===== src/rtl/e1_frame_aligner_if.sv =====
// Receive-side bus of the E1 frame aligner: serial line in, alignment flags and
// timeslot bytes out, plus the internal FSM states for observation.
interface e1_frame_aligner_if;
    // byte_valid is a one-cycle strobe with no ready: the consumer cannot stall,
    // and byte_out/ts are stable from the strobe until the next strobe.
    logic       din;
    logic       sync;
    logic       syncmulti;
    logic [7:0] bitcnt;
    logic [3:0] framecnt;
    logic [7:0] byte_out;
    logic       byte_valid;
    logic [4:0] ts;
    logic [1:0] frame_state;
    logic       mf_state;

    modport master (
        input  din,
        output sync, syncmulti, bitcnt, framecnt, byte_out, byte_valid, ts,
        output frame_state, mf_state
    );

    modport slave (
        output din,
        input  sync, syncmulti, bitcnt, framecnt, byte_out, byte_valid, ts,
        input  frame_state, mf_state
    );
endinterface


===== src/rtl/e1_frame_aligner.sv =====
// E1 (G.704) frame and CAS multiframe aligner: hunts for FAS, confirms it via
// NFAS/FAS, tracks loss, locks the TS16 multiframe and emits timeslot bytes.
module e1_frame_aligner (
    input  logic              clk,
    input  logic              reset,
    e1_frame_aligner_if.master bus
);
    localparam logic [1:0] HUNT     = 2'd0;
    localparam logic [1:0] CHK_NFAS = 2'd1;
    localparam logic [1:0] CHK_FAS  = 2'd2;
    localparam logic [1:0] SYNC     = 2'd3;
    localparam logic [0:0] MF_HUNT  = 1'b0;
    localparam logic [0:0] MF_SYNC  = 1'b1;
    localparam logic [6:0] FAS      = 7'b0011011;
    localparam logic [3:0] MFAS     = 4'b0000;

    logic [6:0] sr;
    logic [7:0] win;
    logic [1:0] state, state_n;
    logic [1:0] err, err_n;
    logic       fas_frame, fas_n;
    logic [7:0] bitcnt, bitcnt_n;
    logic [0:0] mf, mf_n;
    logic       mf_err, mf_err_n;
    logic       syncmulti, syncmulti_n;
    logic [3:0] framecnt, framecnt_n;
    logic       sync;
    logic [7:0] byte_out;
    logic       byte_valid;
    logic [4:0] ts;
    logic       ts0_edge;
    logic       fas_match;
    logic       mfas_match;
    logic       byte_edge;

    assign win        = {sr, bus.din};
    assign ts0_edge   = (bitcnt == 8'd7);
    assign fas_match  = (win[6:0] == FAS);
    assign mfas_match = (win[7:4] == MFAS);

    always_comb begin
        state_n  = state;
        err_n    = err;
        fas_n    = fas_frame;
        bitcnt_n = bitcnt + 8'd1;
        case (state)
            HUNT: begin
                if (fas_match) begin
                    state_n  = CHK_NFAS;
                    bitcnt_n = 8'd8;
                end
            end
            CHK_NFAS: begin
                if (ts0_edge) state_n = win[6] ? CHK_FAS : HUNT;
            end
            CHK_FAS: begin
                if (ts0_edge) begin
                    if (fas_match) begin
                        state_n = SYNC;
                        fas_n   = 1'b1;
                        err_n   = 2'd0;
                    end else begin
                        state_n = HUNT;
                    end
                end
            end
            default: begin
                // fas_frame marks the frame just checked; only the alternate ones carry FAS.
                if (ts0_edge) begin
                    fas_n = ~fas_frame;
                    if (!fas_frame) begin
                        if (fas_match)        err_n   = 2'd0;
                        else if (err == 2'd2) state_n = HUNT;
                        else                  err_n   = err + 2'd1;
                    end
                end
            end
        endcase
        if (state_n == HUNT) bitcnt_n = 8'd0;
    end

    always_comb begin
        mf_n        = mf;
        mf_err_n    = mf_err;
        syncmulti_n = syncmulti;
        framecnt_n  = framecnt;
        if (state == SYNC && state_n == SYNC) begin
            if (mf == MF_HUNT) begin
                if (bitcnt == 8'd135 && mfas_match) begin
                    mf_n        = MF_SYNC;
                    mf_err_n    = 1'b0;
                    syncmulti_n = 1'b1;
                    framecnt_n  = 4'd0;
                end
            end else begin
                if (bitcnt == 8'd255) framecnt_n = framecnt + 4'd1;
                if (bitcnt == 8'd135 && framecnt == 4'd0) begin
                    if (mfas_match) begin
                        mf_err_n = 1'b0;
                    end else if (mf_err) begin
                        mf_n        = MF_HUNT;
                        mf_err_n    = 1'b0;
                        syncmulti_n = 1'b0;
                        framecnt_n  = 4'd0;
                    end else begin
                        mf_err_n = 1'b1;
                    end
                end
            end
        end else begin
            mf_n        = MF_HUNT;
            mf_err_n    = 1'b0;
            syncmulti_n = 1'b0;
            framecnt_n  = 4'd0;
        end
    end

    assign byte_edge = (bitcnt[2:0] == 3'd7) && (state_n == SYNC);

    always_ff @(posedge clk or posedge reset) begin
        if (reset) begin
            sr         <= 7'd0;
            state      <= HUNT;
            err        <= 2'd0;
            fas_frame  <= 1'b0;
            bitcnt     <= 8'd0;
            mf         <= MF_HUNT;
            mf_err     <= 1'b0;
            syncmulti  <= 1'b0;
            framecnt   <= 4'd0;
            sync       <= 1'b0;
            byte_out   <= 8'd0;
            byte_valid <= 1'b0;
            ts         <= 5'd0;
        end else begin
            sr         <= win[6:0];
            state      <= state_n;
            err        <= err_n;
            fas_frame  <= fas_n;
            bitcnt     <= bitcnt_n;
            mf         <= mf_n;
            mf_err     <= mf_err_n;
            syncmulti  <= syncmulti_n;
            framecnt   <= framecnt_n;
            sync       <= (state_n == SYNC);
            byte_valid <= byte_edge;
            if (byte_edge) begin
                byte_out <= win;
                ts       <= bitcnt[7:3];
            end
        end
    end

    assign bus.sync        = sync;
    assign bus.syncmulti   = syncmulti;
    assign bus.bitcnt      = bitcnt;
    assign bus.framecnt    = framecnt;
    assign bus.byte_out    = byte_out;
    assign bus.byte_valid  = byte_valid;
    assign bus.ts          = ts;
    assign bus.frame_state = state;
    assign bus.mf_state    = mf;
endmodule

===== src/flat_wrapper.sv =====
// flat-port wrapper written by rule: the top's interface ports become plain ports
module e1_frame_aligner_flat 
  (clk, reset, bus_din, bus_sync, bus_syncmulti, bus_bitcnt, bus_framecnt, bus_byte_out, bus_byte_valid, bus_ts, bus_frame_state, bus_mf_state);
  e1_frame_aligner_if bus_i ();
  input  logic clk;
  input  logic reset;
  input wire logic [$bits(bus_i.din)-1:0] bus_din;
  output wire logic [$bits(bus_i.sync)-1:0] bus_sync;
  output wire logic [$bits(bus_i.syncmulti)-1:0] bus_syncmulti;
  output wire logic [$bits(bus_i.bitcnt)-1:0] bus_bitcnt;
  output wire logic [$bits(bus_i.framecnt)-1:0] bus_framecnt;
  output wire logic [$bits(bus_i.byte_out)-1:0] bus_byte_out;
  output wire logic [$bits(bus_i.byte_valid)-1:0] bus_byte_valid;
  output wire logic [$bits(bus_i.ts)-1:0] bus_ts;
  output wire logic [$bits(bus_i.frame_state)-1:0] bus_frame_state;
  output wire logic [$bits(bus_i.mf_state)-1:0] bus_mf_state;
  assign bus_i.din = bus_din;
  assign bus_sync = bus_i.sync;
  assign bus_syncmulti = bus_i.syncmulti;
  assign bus_bitcnt = bus_i.bitcnt;
  assign bus_framecnt = bus_i.framecnt;
  assign bus_byte_out = bus_i.byte_out;
  assign bus_byte_valid = bus_i.byte_valid;
  assign bus_ts = bus_i.ts;
  assign bus_frame_state = bus_i.frame_state;
  assign bus_mf_state = bus_i.mf_state;
  e1_frame_aligner u_core (.clk(clk), .reset(reset), .bus(bus_i));
endmodule

===== config.mk =====
export PLATFORM = ihp-sg13g2
export DESIGN_NAME = e1_frame_aligner_flat
export DESIGN_NICKNAME = d
export VERILOG_FILES = /design/src/rtl/e1_frame_aligner_if.sv /design/src/rtl/e1_frame_aligner.sv /design/src/flat_wrapper.sv
export SDC_FILE = /design/constraint.sdc
export NUM_CORES = 1
export LEC_CHECK = 0
export BUFFER_PORTS_ARGS = -buffer_cell sg13g2_buf_2
export CAP_MARGIN = 20
export CELL_PAD_IN_SITES_DETAIL_PLACEMENT = 1
export CELL_PAD_IN_SITES_GLOBAL_PLACEMENT = 1
export CORE_MARGIN = 22
export CORE_UTILIZATION = 40
export DETAILED_ROUTE_END_ITERATION = 16
export PLACE_DENSITY_LB_ADDON = 0.1
export SLEW_MARGIN = 20
export SYNTH_ARGS = -nofsm -noshare
export SYNTH_HDL_FRONTEND = slang
export SYNTH_SLANG_ARGS = --single-unit

===== constraint.sdc =====
create_clock -name clk -period 2.8 [get_ports clk]
set_clock_uncertainty 0.2 [all_clocks]
set_input_delay 0.42 -clock clk [delete_from_list [all_inputs] [get_ports clk]]
set_output_delay 0.42 -clock clk [all_outputs]
set_load 0.01 [all_outputs]

-- After elaboration in Yosys (flattened, before gate mapping)
Index checks and enable logic that the tools add are counted.
- output and inout port bits: 31
- bits in registers: 42
- word-level logic and storage cells: 96
- input bits: 3
- equal/unequal tests: 17
- add/sub/neg operators: 3
- reduce and logical (&&, ||, !) cells: 13
- muxes and demuxes: 48
- bitwise operators: 2
- operators by type and width (cell ; count):
    two-way mux 2 bit ; 15
    two-way mux 4 bit ; 7
    two-way mux 8 bit ; 3
    two-way mux 1 bit ; 20
    == test 8 bit (second input constant) ; 2
    inequality test 3 bit (second input constant) ; 3
    adder 8 x 1 -> 8 bit (second input constant) ; 1
    == test 2 bit (second input constant) ; 4
    == test 8 x 3 -> 1 bit (second input constant) ; 1
    logical NOT 4 bit ; 2
    == test 7 x 5 -> 1 bit (second input constant) ; 1
    one-hot mux 2 bit (3 select lines) ; 1
    AND reduction 5 bit ; 1
    adder 4 x 1 -> 4 bit (second input constant) ; 1
    logical AND 1 bit ; 4
    logical NOT 2 bit ; 2
    inequality test 2 x 1 -> 1 bit (second input constant) ; 2
    one-hot mux 2 bit (2 select lines) ; 1
    AND reduction 4 bit ; 1
    == test 3 bit (second input constant) ; 1
    inequality test 3 x 2 -> 1 bit (second input constant) ; 1
    AND reduction 3 bit ; 1
    adder 2 x 1 -> 2 bit (second input constant) ; 1
    == test 2 x 1 -> 1 bit (second input constant) ; 1
    other kinds (5) ; 6

-- Depth between registers and ports, before layout
Gate-level depths: netlist of the first run.
- depth in word-level cells: 10
- depth in mapped cells: 7

-- Worst setup path after synthesis of the first run
OpenSTA, ideal clock, no wires.
- kind: input -> register
- from: input bus_din
- to: register u_core.byte_out[0] (netlist: u_core.bus.byte_out[0])
- slack: 1.385 ns
- stages on the path: 5
- arrival time: 1.097 ns
- path buffers: 1
- cell sequence: nand2_1 -> nor3_2 -> a21oi_2 -> buf_8 -> mux2_1
- word-level cells in the longest chain between the ends: 7
- elaborated cells on any way between the ends: 10
- classes of those cells: eq/ne (2); mux (7); reduce/logical (1)
- RTL lines (item ; line ; text):
    start: declaration ; flat_wrapper.sv:7 ; input wire logic [$bits(bus_i.din)-1:0] bus_din;
    == test 7 x 5 -> 1 bit ; e1_frame_aligner.sv:38 ; assign fas_match = (win[6:0] == FAS);
    two-way mux 2 bit ; e1_frame_aligner.sv:72 ; if (fas_match) err_n = 2'd0;
    two-way mux 2 bit ; e1_frame_aligner.sv:71 ; if (!fas_frame) begin
    two-way mux 2 bit ; e1_frame_aligner.sv:69 ; if (ts0_edge) begin
    one-hot mux 2 bit (3 select lines) ; e1_frame_aligner.sv:46 ; case (state)
    == test 2 bit ; e1_frame_aligner.sv:118 ; assign byte_edge = (bitcnt[2:0] == 3'd7) && (state_n == SYNC);
    logical AND 1 bit ; e1_frame_aligner.sv:118 ;
    end signal: assignment ; e1_frame_aligner.sv:148 ; byte_out <= win;
    end: declaration ; e1_frame_aligner.sv:28 ; logic [7:0] byte_out;
Parallel ways exist; a longest one is shown, timed or not.
A chain may end at the register's enable or synchronous reset.

-- Final worst setup path of the first run
- from: register u_core.bitcnt[3] (netlist: u_core.bus.bitcnt[3])
- to: register u_core.ts[2] (netlist: u_core.bus.ts[2])
- word-level cells in the longest chain between the ends: 5
- elaborated cells on any way between the ends: 7
- classes of those cells: eq/ne (2); mux (4); reduce/logical (1)
- RTL lines (item ; line ; text):
    start: declaration ; e1_frame_aligner.sv:22 ; logic [7:0] bitcnt, bitcnt_n;
    start signal: assignment ; e1_frame_aligner.sv:140 ; bitcnt <= bitcnt_n;
    == test 8 x 3 -> 1 bit * ; e1_frame_aligner.sv:37 ; assign ts0_edge = (bitcnt == 8'd7);
    two-way mux 2 bit (on tied branches) ; e1_frame_aligner.sv:69, e1_frame_aligner.sv:54, e1_frame_aligner.sv:57 ;
    one-hot mux 2 bit (3 select lines) * ; e1_frame_aligner.sv:46 ;
    == test 2 bit * ; e1_frame_aligner.sv:118 ;
    logical AND 1 bit * ; e1_frame_aligner.sv:118 ;
    end signal: assignment ; e1_frame_aligner.sv:149 ; ts <= bitcnt[7:3];
    end: declaration ; e1_frame_aligner.sv:30 ; logic [4:0] ts;
Mark *: on every way between the ends. The rest lies on a longest branch, timed or not.

==> impl_results.md, run 1 <==
* Total CTS buffers at 9
* Final Critical Period at 1.76 ns
* PortBufs at 33
* Reg2Reg Depth at 7
* Final WS setup at 1.04 ns
* CTS tree: built
* Fmax at between 500 and 600 MHz
* Core area at 8490 sq um
* #FFs+latches synth at between 40 and 50
* Fill cell count at 572
* Largest net degree at the start of global routing at 9
* Mean Syn Cell Area at just under 20 sq um
* Worst setup path class: register to register
* Placed cell areas at 3810 sq um
* Mapped Area at 3520 sq um
* Metal3 routed WL at approximately 2.8 mm
* Worst Hold Launch: u_core.sr[1]$_DFF_PP0_
* CTS Sinks at 42
* Clk slew on worst S/H paths at approximately 0.05 ns
* CTS max path bufs at 2
* First-pass GRT wire length at 10.9 mm
* Antenna cells at 0
* Reg area at between 2000 and 2500 sq um
* Relative max-transition margin at between 80% and 90%
* Post-layout util at 46.8%
* Final Power at roughly 1.1 mW
* Outcome: complete, no violations
* Part of the cycle the worst path needs at between 60 and 70%
* DRC at 0
* Post-DP HPWL at approximately 5.0 mm
* Yosys cell types at 29
* Initial antenna violation count at 0
* CTS root buf: buf_4
* Setup bufs post-CTS at 0
* Initial Utilization at approximately two fifths
* Post-CTS Resized at 0
* Slew @ Worst Pin at 0.408 ns
* Total GRT Usage at under 10%
* Most used cell, CP: buf_1
* Lkg Pwr at about 280 nW
* Max Slew Vio Count at 0
* Metal4 wire length at approximately 120 um
* Data required, critical path at between 2 and 3 ns
* Worst reg2reg path startpoint: u_core.bus.bitcnt[3]$_DFF_PP0_
* Max-fanout violation count at 0
* Chip width at roughly 140 um
* DR WL/cell at between 20 and 30 um
* Crit. Startpoint: u_core.bus.bitcnt[3]$_DFF_PP0_
* Total Wirelength at between 6 and 7 mm
* Crit-path cells: buf_1 -> or4_1 -> nor2_1 -> a21oi_1 -> a21oi_2 -> buf_1 -> mux2_2
* Most frequent cell after synthesis: dfrbpq_1
* Number of global-route vias before repair at between 1.5k and 2k
* Crit path max-delay cell type: or4_1
* YS warnings at 1
* Gp weighted congestion at 0.497
* Routed Antenna Nets at 0
* Setup WS pre-CTS at between 1 and 1.5 ns
* Area contributors post-synth: dfrbpq_1 59%, mux2_1 5.2%, o21ai_1 4.1%
* Syn-to-layout area delta at 12.9%
* Synth Instances at approximately 180
* Via-per-instance ratio at between 6 and 7
* Top_reg_cell synth: dfrbpq_1
* Crit start category: register
* Final instance area at between 3000 and 4000 sq um
* Cell Count, Final, Fillers Out at 233
* Commonest cells post-synth: 42 x dfrbpq_1, 16 x o21ai_1, 15 x nor2_1, 12 x inv_1, 11 x a21oi_1
* Gr ovfl total at 0
* CP delay by family, top: buffers and inverters
* Via Count at between 1k and 1.5k
* R2R setup slack at 1.04 ns
* PwrDens at roughly 270 nW/um^2
* Maximum VDD drop at about 1.7 mV
* Hold Crit Class: register to register
* Nets at about 230
* Clock Latency Late Sink at roughly 0.22 ns
* Final setup viols at 0
* Share of cells above drive strength 1 at approximately 22%
* Cell Count Post-Placement at ~220
* Initial DRC Count at 64
* Critical R2R Capture: u_core.bus.ts[2]$_DFFE_PP0P_
* Ports at 34
* Max-cap violations at 0
* # hold bufs at CTS at 0
* Die Span Y at 138 um
* Post-synth top area share at between 50% and 60%
* Crit-path max FO at 8
* Setup TNS at 0 ns
* CP Capture Type: register
* Slowest stage delay, CP at 0.26 ns
* Worst path bufs/invs at 2
* Largest area contributor in the netlist: dfrbpq_1
* Tap Cells at 0
* Multi-input logic area at 1290 sq um
* Full die area at ~19000 sq um
* H-Tree Depth at 3
* Net count after synthesis at 182
* Crit path depth at 7
* RSZ-0062 raised after global routing: false
* Final Hold Viols at 0
* Initial DRT Pass Iterations at 4
* Register area share after synthesis at between 50% and 60%
* Metal2 Routed Length at between 3 and 4 mm
* WHS at approximately 0.023 ns
* Worst Setup EP: u_core.bus.ts[2]$_DFFE_PP0P_
* FP Rows at 24
* Worst EP arrival at ~1.7 ns
## power by group
group          switching [mW]  internal (mW)
Combinational          0.0130        0.00884
Sequential            0.00431          0.796
Clock                   0.138          0.125
Total                   0.155          0.929
## cell type report
type | instances | share of cell area [%]
clock inverters | 6 | 0.823
multi-input cells | 118 | 32.5
repair buffers | 46 | 9.92
clock buffers | 9 | 3.29
inverters | 12 | 1.65
flip-flops and latches | 42 | 51.8
## worst min-delay path by stage
stage | to | slack [ns] | cells after the start
floorplan | u_core.sr[2]$_DFF_PP0_ | 0.0001 | 0
global placement | u_core.sr[2]$_DFF_PP0_ | 0.02 | 0
detailed placement | u_core.sr[2]$_DFF_PP0_ | 0.02 | 0
CTS | u_core.sr[1]$_DFF_PP0_ | 0.03 | 0
global route | u_core.sr[1]$_DFF_PP0_ | 0.03 | 0
finish | u_core.sr[2]$_DFF_PP0_ | 0.02 | 0
## placed cells by master (no fill, tap or decap), drive strengths merged
| cell type | instances |
|---|---|
| inv | 18 |
| nand2b | 1 |
| mux2 | 14 |
| or4 | 1 |
| nand3b | 3 |
| dfrbpq | 42 |
| o21ai | 16 |
| a22oi | 6 |
| nand3 | 7 |
| buf | 55 |
| nand2 | 10 |
| and2 | 2 |
| and4 | 1 |
| nor4 | 9 |
| a21oi | 12 |
| and3 | 1 |
| xor2 | 3 |
| xnor2 | 4 |
| nor2 | 15 |
| nor3 | 7 |
| or2 | 1 |
| nand4 | 4 |
| nor2b | 1 |
## metal layers
| metal | GRT usage, % | part of all wire (%) | vias up |
|---|---|---|---|
| Metal1 | - | - | 772 |
| Metal2 | 13.4 | 57 | 695 |
| Metal3 | 7.81 | 42 | 25 |
| Metal4 | 0 | 1.8 | 0 |
| Metal5 | 0 | 0 | - |
## flip-flops by register name, summed over array words and instances, names as in the netlist
signal,flops
u_core.bus.sync,1
u_core.sr,7
u_core.err,2
u_core.fas_frame,1
u_core.bus.ts,5
u_core.mf_err,1
u_core.bus.byte_out,8
u_core.bus.mf_state,1
u_core.bus.syncmulti,1
u_core.bus.byte_valid,1
u_core.bus.bitcnt,8
u_core.bus.frame_state,2
u_core.bus.framecnt,4
## logic make-up after synthesis
group           share of synthesized area, %
compound gates                          9.23
xor+xnor                                2.89
buf+inv                                 4.80
flops                                   58.5
mux                                     7.43
simple gates                            17.1
No activity file was read; power rests on OpenSTA's default activity.
==> run 2, diff against run 1 <==
Clock period 2.8 ns to 1.6 ns, I/O delays scaled along.
==> run 2 against run 1 <==
Via count grew 1.9%; global-route usage grew 0.33 points; non-clock buffer count grew 11; critical path depth shrank 1; clock-buffer cell count is the same; combinational power grew 87%; first-iteration DRC count grew 20%; critical path type unchanged; largest power group unchanged.
==> impl_results.md, run 2 (synthesis results as in run 1) <==
* Nets at approximately 240
* Relative max-transition margin at 87.9%
* Hold Crit Class: register to register
* RSZ-0062 raised after global routing: false
* Initial DRC Count at 77
* Number of global-route vias before repair at 1667
* Commonest cells after routing, fill and taps aside: 42 x dfrbpq_1, 37 x buf_2, 19 x buf_1
* PortBufs at 33
* Hold Path Depth at 0
* Final Power at 1.91 mW
* Final WS setup at between 0.1 and 0.15 ns
* Worst setup path class: register to register
* PwrDens at between 400 and 500 nW/um^2
* Total Wirelength at approximately 7.2 mm
* Setup TNS at 0 ns
* Die Span Y at between 100 and 150 um
* Max-fanout violation count at 0
* Fmax at roughly 670 MHz
* Crit path max-delay cell type: or4_1
* Core area at between 8000 and 9000 sq um
* Max Slew Vio Count at 0
* DR WL/cell at roughly 30 um
* Lkg Pwr at 273 nW
* Initial DRT Pass Iterations at 4
* Total GRT Usage at 5.45%
* Clock Latency Late Sink at about 0.23 ns
* Initial Utilization at about two fifths
* Final Hold Viols at 0
* Via-per-instance ratio at 6.23
* Final Critical Period at about 1.5 ns
* CTS tree: built
* Data required, critical path at between 1.5 and 2 ns
* Post-DP HPWL at between 5 and 6 mm
* Worst path bufs/invs at 1
* Ports at 34
* WHS at approximately 0.022 ns
* Final setup viols at 0
* Commonest non-fill, non-tap cell in the layout: dfrbpq_1
* R2R setup slack at roughly 0.11 ns
* Post-layout util at around 48%
* Via Count at 1521
* Clk slew on worst S/H paths at roughly 0.040 ns
* Initial antenna violation count at 0
* CP Capture Type: register
* Crit path depth at 6
* H-Tree Depth at 3
* CTS max path bufs at 2
* Max-cap violations at 0
* Gp weighted congestion at about 0.50
* First-pass GRT wire length at about 11 mm
* Gr ovfl total at 0
* Routed Antenna Nets at 0
* Biggest regs: u_core.bus.bitcnt: 8 flops, u_core.bus.byte_out: 8 flops, u_core.sr: 7 flops
* Setup bufs post-CTS at 0
* CTS Sinks at 42
* Crit-path max FO at 7
* Syn-to-layout area delta at 16.5%
* Crit-path cells: or4_1 -> nor2_1 -> a21oi_1 -> a21oi_2 -> buf_1 -> mux2_2
* Chip width at roughly 140 um
* Full die area at between 15000 and 20000 sq um
* Tap Cells at 0
* Worst EP arrival at between 1 and 1.5 ns
* Antenna cells at 0
* Reg2Reg Depth at 6
* Largest net degree at the start of global routing at 9
* Part of the cycle the worst path needs at 93.0%
* DRC at 0
* Crit start category: register
* Slew @ Worst Pin at 0.304 ns
* Total CTS buffers at 9
* Slowest stage delay, CP at around 0.29 ns
* FP Rows at 24
* Outcome: complete, no violations
* CTS root buf: buf_4
* Setup WS pre-CTS at just under 0.07 ns
* CP delay by family, top: simple AND/OR/NAND/NOR gates
* Maximum VDD drop at 2.98 mV
* Share of cells above drive strength 1 at 23.8%
## run 2: final cells by class
| type | count | area (sq um) |
|---|---|---|
| Sequential cell | 42 | 2060 |
| Fill cell | 575 | 4400 |
| Multi-Input combinational cell | 118 | 1320 |
| Inverter | 12 | 65.3 |
| Timing Repair Buffer | 57 | 490 |
| Clock buffer | 9 | 131 |
| Clock inverter | 6 | 32.7 |
## run 2: worst paths after layout
path	from	endpoint
worst min-delay path	u_core.sr[1]$_DFF_PP0_	u_core.sr[2]$_DFF_PP0_
worst max register to register	u_core.bus.bitcnt[6]$_DFF_PP0_	u_core.bus.byte_out[7]$_DFFE_PP0P_
min in group asynchronous	reset	u_core.bus.bitcnt[5]$_DFF_PP0_
worst min register to register	u_core.sr[1]$_DFF_PP0_	u_core.sr[2]$_DFF_PP0_
worst max-delay path	u_core.bus.bitcnt[6]$_DFF_PP0_	u_core.bus.byte_out[7]$_DFFE_PP0P_
max in group asynchronous	reset	u_core.fas_frame$_DFFE_PP0P_
## run 2: metal layers
layer / wire length, um / track usage (%) / vias to the layer above
Metal3: 2820 / 7.62 / 12
Metal2: 4340 / 15.2 / 715
Metal5: 0 / 0 / -
Metal1: - / - / 794
Metal4: 36 / 0 / 0
## run 2: power breakdown
group / internal, mW / switching [mW]
Sequential: 1.39 / 0.00896
Clock: 0.218 / 0.248
Combinational: 0.0179 / 0.0230
Total: 1.63 / 0.280
## run 2: what timing repair did
item | CTS | global route
endpoints found under the setup margin | 0 | 5
hold buffers | 1 | 0
resized for setup | 0 | 3
hold endpoints to repair | 1 | 0
## run 2: worst register-to-register path: cells and delay by family (launching register included)
kind            cells  stage delay, ns
buf+inv             1            0.18
simple gates        2            0.37
mux                 1            0.22
flops               1            0.24
compound gates      2            0.17
## run 2: stage by stage
stage                     cells  cell area, sq um
after floorplan             179              3520
after detailed placement    228              3890
after global routing        244              4100
after CTS                   244              4070
after global placement      228              3890
final                       244              4100
==> run 3, diff against run 2 <==
Settings changed: PLACE_DENSITY set to 0.83, PLACE_DENSITY_LB_ADDON 0.1 to not set.
==> run 3 against run 2 <==
Flip-flop and latch count stayed put; via count is 2.5% higher; first-iteration DRC count is 27% lower; die area stayed put; critical path depth stayed put; global-route usage is 0.053 points lower; power is 0.25% lower; register-to-register slack worse by 0.04 ns; sequential power hardly changed; clock-buffer cell count stayed put; sequential share of layout area is 0.24 points lower; non-clock buffer count is 5 higher; critical path type unchanged.
==> impl_results.md, run 3 (synthesis results as in run 1) <==
* Worst Hold Launch: u_core.sr[2]$_DFF_PP0_
* Hold Crit Endpoint: u_core.sr[3]$_DFF_PP0_
* Tap Cells at 0
* Final instance area at 4120 sq um
* Total Wirelength at 7.04 mm
* Worst setup path class: register to register
* PortBufs at 33
* Outcome: complete, no violations
* Fmax at about 660 MHz
* Final setup viols at 0
* Setup TNS at 0 ns
* Switching power share of the total at between 10 and 15%
* Relative max-transition margin at 88.3%
* WHS at ~0.019 ns
* Initial antenna violation count at 0
* Largest net degree at the start of global routing at 9
* Hold Path Depth at 0
* Max layer used: Metal4
* Max Slew Vio Count at 0
* Syn-to-layout area delta at 17.0%
* Max-fanout violation count at 0
* Switch Pwr at approximately 0.28 mW
* Full die area at 19000 sq um
* Routed Antenna Nets at 0
* Core area at about 8500 sq um
* Maximum VDD drop at between 4 and 5 mV
* Lkg Pwr at 269 nW
* Final Hold Viols at 0
* Gp weighted congestion at approximately 0.5
* Gr ovfl total at 0
* Share of cells above drive strength 1 at around 22%
* Initial DRT Pass Iterations at 4
* Clk slew on worst S/H paths at around 0.050 ns
* Setup WS pre-CTS at 0.0987 ns
* Initial DRC Count at between 50 and 60
* Fill cell count at 582
* Chip width at between 100 and 150 um
* Critical R2R Capture: u_core.bus.ts[4]$_DFFE_PP0P_
* Part of the cycle the worst path needs at between 90% and 100%
* CTS Sinks at 42
* R2R setup slack at ~0.075 ns
* Metal4 wire length at 83 um
* Biggest regs: u_core.bus.bitcnt: 8 flops, u_core.bus.byte_out: 8 flops, u_core.sr: 7 flops
* H-Tree Depth at 3
* Reg area at 2060 sq um
* Comb power frac at 2.2%
* Sequential power share at about three quarters
* Final WS setup at 0.0751 ns
* Ports at 34
* Number of global-route vias before repair at 1730
* Antenna cells at 0
* CTS root buf: buf_4
* First-pass GRT wire length at about 11 mm
* FP Rows at 24
* Setup bufs post-CTS at 0
* Max-cap violations at 0
* Placed cell areas at 3920 sq um
* CP Capture Type: register
* Die Span Y at between 100 and 150 um
* Via-per-instance ratio at approximately 6.3
* Data required, critical path at about 1.5 ns
* CTS max path bufs at 2
* Slew @ Worst Pin at 0.293 ns
* DR WL/cell at between 20 and 30 um
* Nets at between 200 and 250
* Via Count at around 1.6k
* Total CTS buffers at 9
* Worst reg2reg path startpoint: u_core.bus.bitcnt[6]$_DFF_PP0_
* Reg2Reg Depth at 6
* Metal2 Routed Length at 3.88 mm
* Hold Crit Class: register to register
* Metal3 routed WL at 3.08 mm
* Clock network power share at 24.2%
* PwrDens at ~460 nW/um^2
* Crit-path max FO at 7
* Post-DP HPWL at around 5.3 mm
* Final Power at 1.90 mW
* Multi-input logic area at around 1300 sq um
* Commonest cells after routing, fill and taps aside: 42 x dfrbpq_1, 34 x buf_2, 26 x buf_1
* Initial Utilization at a little over 40%
* CTS tree: built
* Pint at 1.63 mW
* Crit start category: register
* Worst EP arrival at 1.44 ns
* Total GRT Usage at under 10%
* Final Critical Period at approximately 1.5 ns
* DRC at 0
* Commonest non-fill, non-tap cell in the layout: dfrbpq_1
* Clock Latency Late Sink at around 0.23 ns
-- run 3: area by class of cell --
cell class                 instances  area share (%)
inverter                          12            1.59
clock buffer                       9            3.17
sequential                        42            50.0
multi-input combinational        118            31.6
clock inverter                     6           0.794
timing repair buffer              62            12.8
-- run 3: how the worst max path moves through the flow --
stage	from	endpoint	slack, ns
final	u_core.bus.bitcnt[6]$_DFF_PP0_	u_core.bus.ts[4]$_DFFE_PP0P_	0.08
after global routing	u_core.bus.bitcnt[2]$_DFF_PP0_	u_core.bus.byte_out[5]$_DFFE_PP0P_	-0.009
after CTS	u_core.bus.bitcnt[6]$_DFF_PP0_	u_core.bus.ts[4]$_DFFE_PP0P_	0.08
after detailed placement	u_core.bus.bitcnt[6]$_DFF_PP0_	u_core.bus.byte_out[7]$_DFFE_PP0P_	0.1
after global placement	u_core.bus.bitcnt[6]$_DFF_PP0_	u_core.bus.ts[4]$_DFFE_PP0P_	0.18
after floorplan	u_core.bus.bitcnt[3]$_DFF_PP0_	u_core.bus.ts[1]$_DFFE_PP0P_	0.19
-- run 3: through the flow --
| stage | instances | utilization (%) |
|---|---|---|
| 2_1_floorplan | 179 | - |
| 3_3_place_gp | 233 | 46.2 |
| 3_5_place_dp | 233 | 46.2 |
| 4_1_cts | 249 | 48.3 |
| 5_1_grt | 249 | 48.5 |
| 6_report | 249 | 48.5 |
-- run 3: per-layer routing --
| layer | global-route usage, % | vias to the layer above |
|---|---|---|
| Metal1 | - | 806 |
| Metal2 | 14.0 | 742 |
| Metal3 | 8.21 | 11 |
| Metal4 | 0.171 | 0 |
| Metal5 | 0 | - |
-- run 3: repair_timing --
action / 4_1_cts / 5_1_grt
hold buffers: 1 / 0
hold endpoints to repair: 1 / 0
gates resized for setup: 0 / 1
setup endpoints to repair: 0 / 1
-- run 3: worst max-delay path, cell delays in order (launching register included) --
cell      delay (ns)
dfrbpq_1        0.25
or4_1           0.29
nor2_1          0.09
a21oi_1         0.09
a21oi_2         0.10
buf_1           0.18
mux2_2          0.21
-- run 3: power by group through the flow --
stage | Clock (mW) | Sequential (mW) | Combinational, mW
floorplan | 0 | 1.42 | 0.0180
global placement | 0 | 1.42 | 0.0397
detailed placement | 0 | 1.42 | 0.0409
CTS | 0.477 | 1.40 | 0.0428
global route | 0.516 | 1.40 | 0.0459
finish | 0.461 | 1.40 | 0.0417
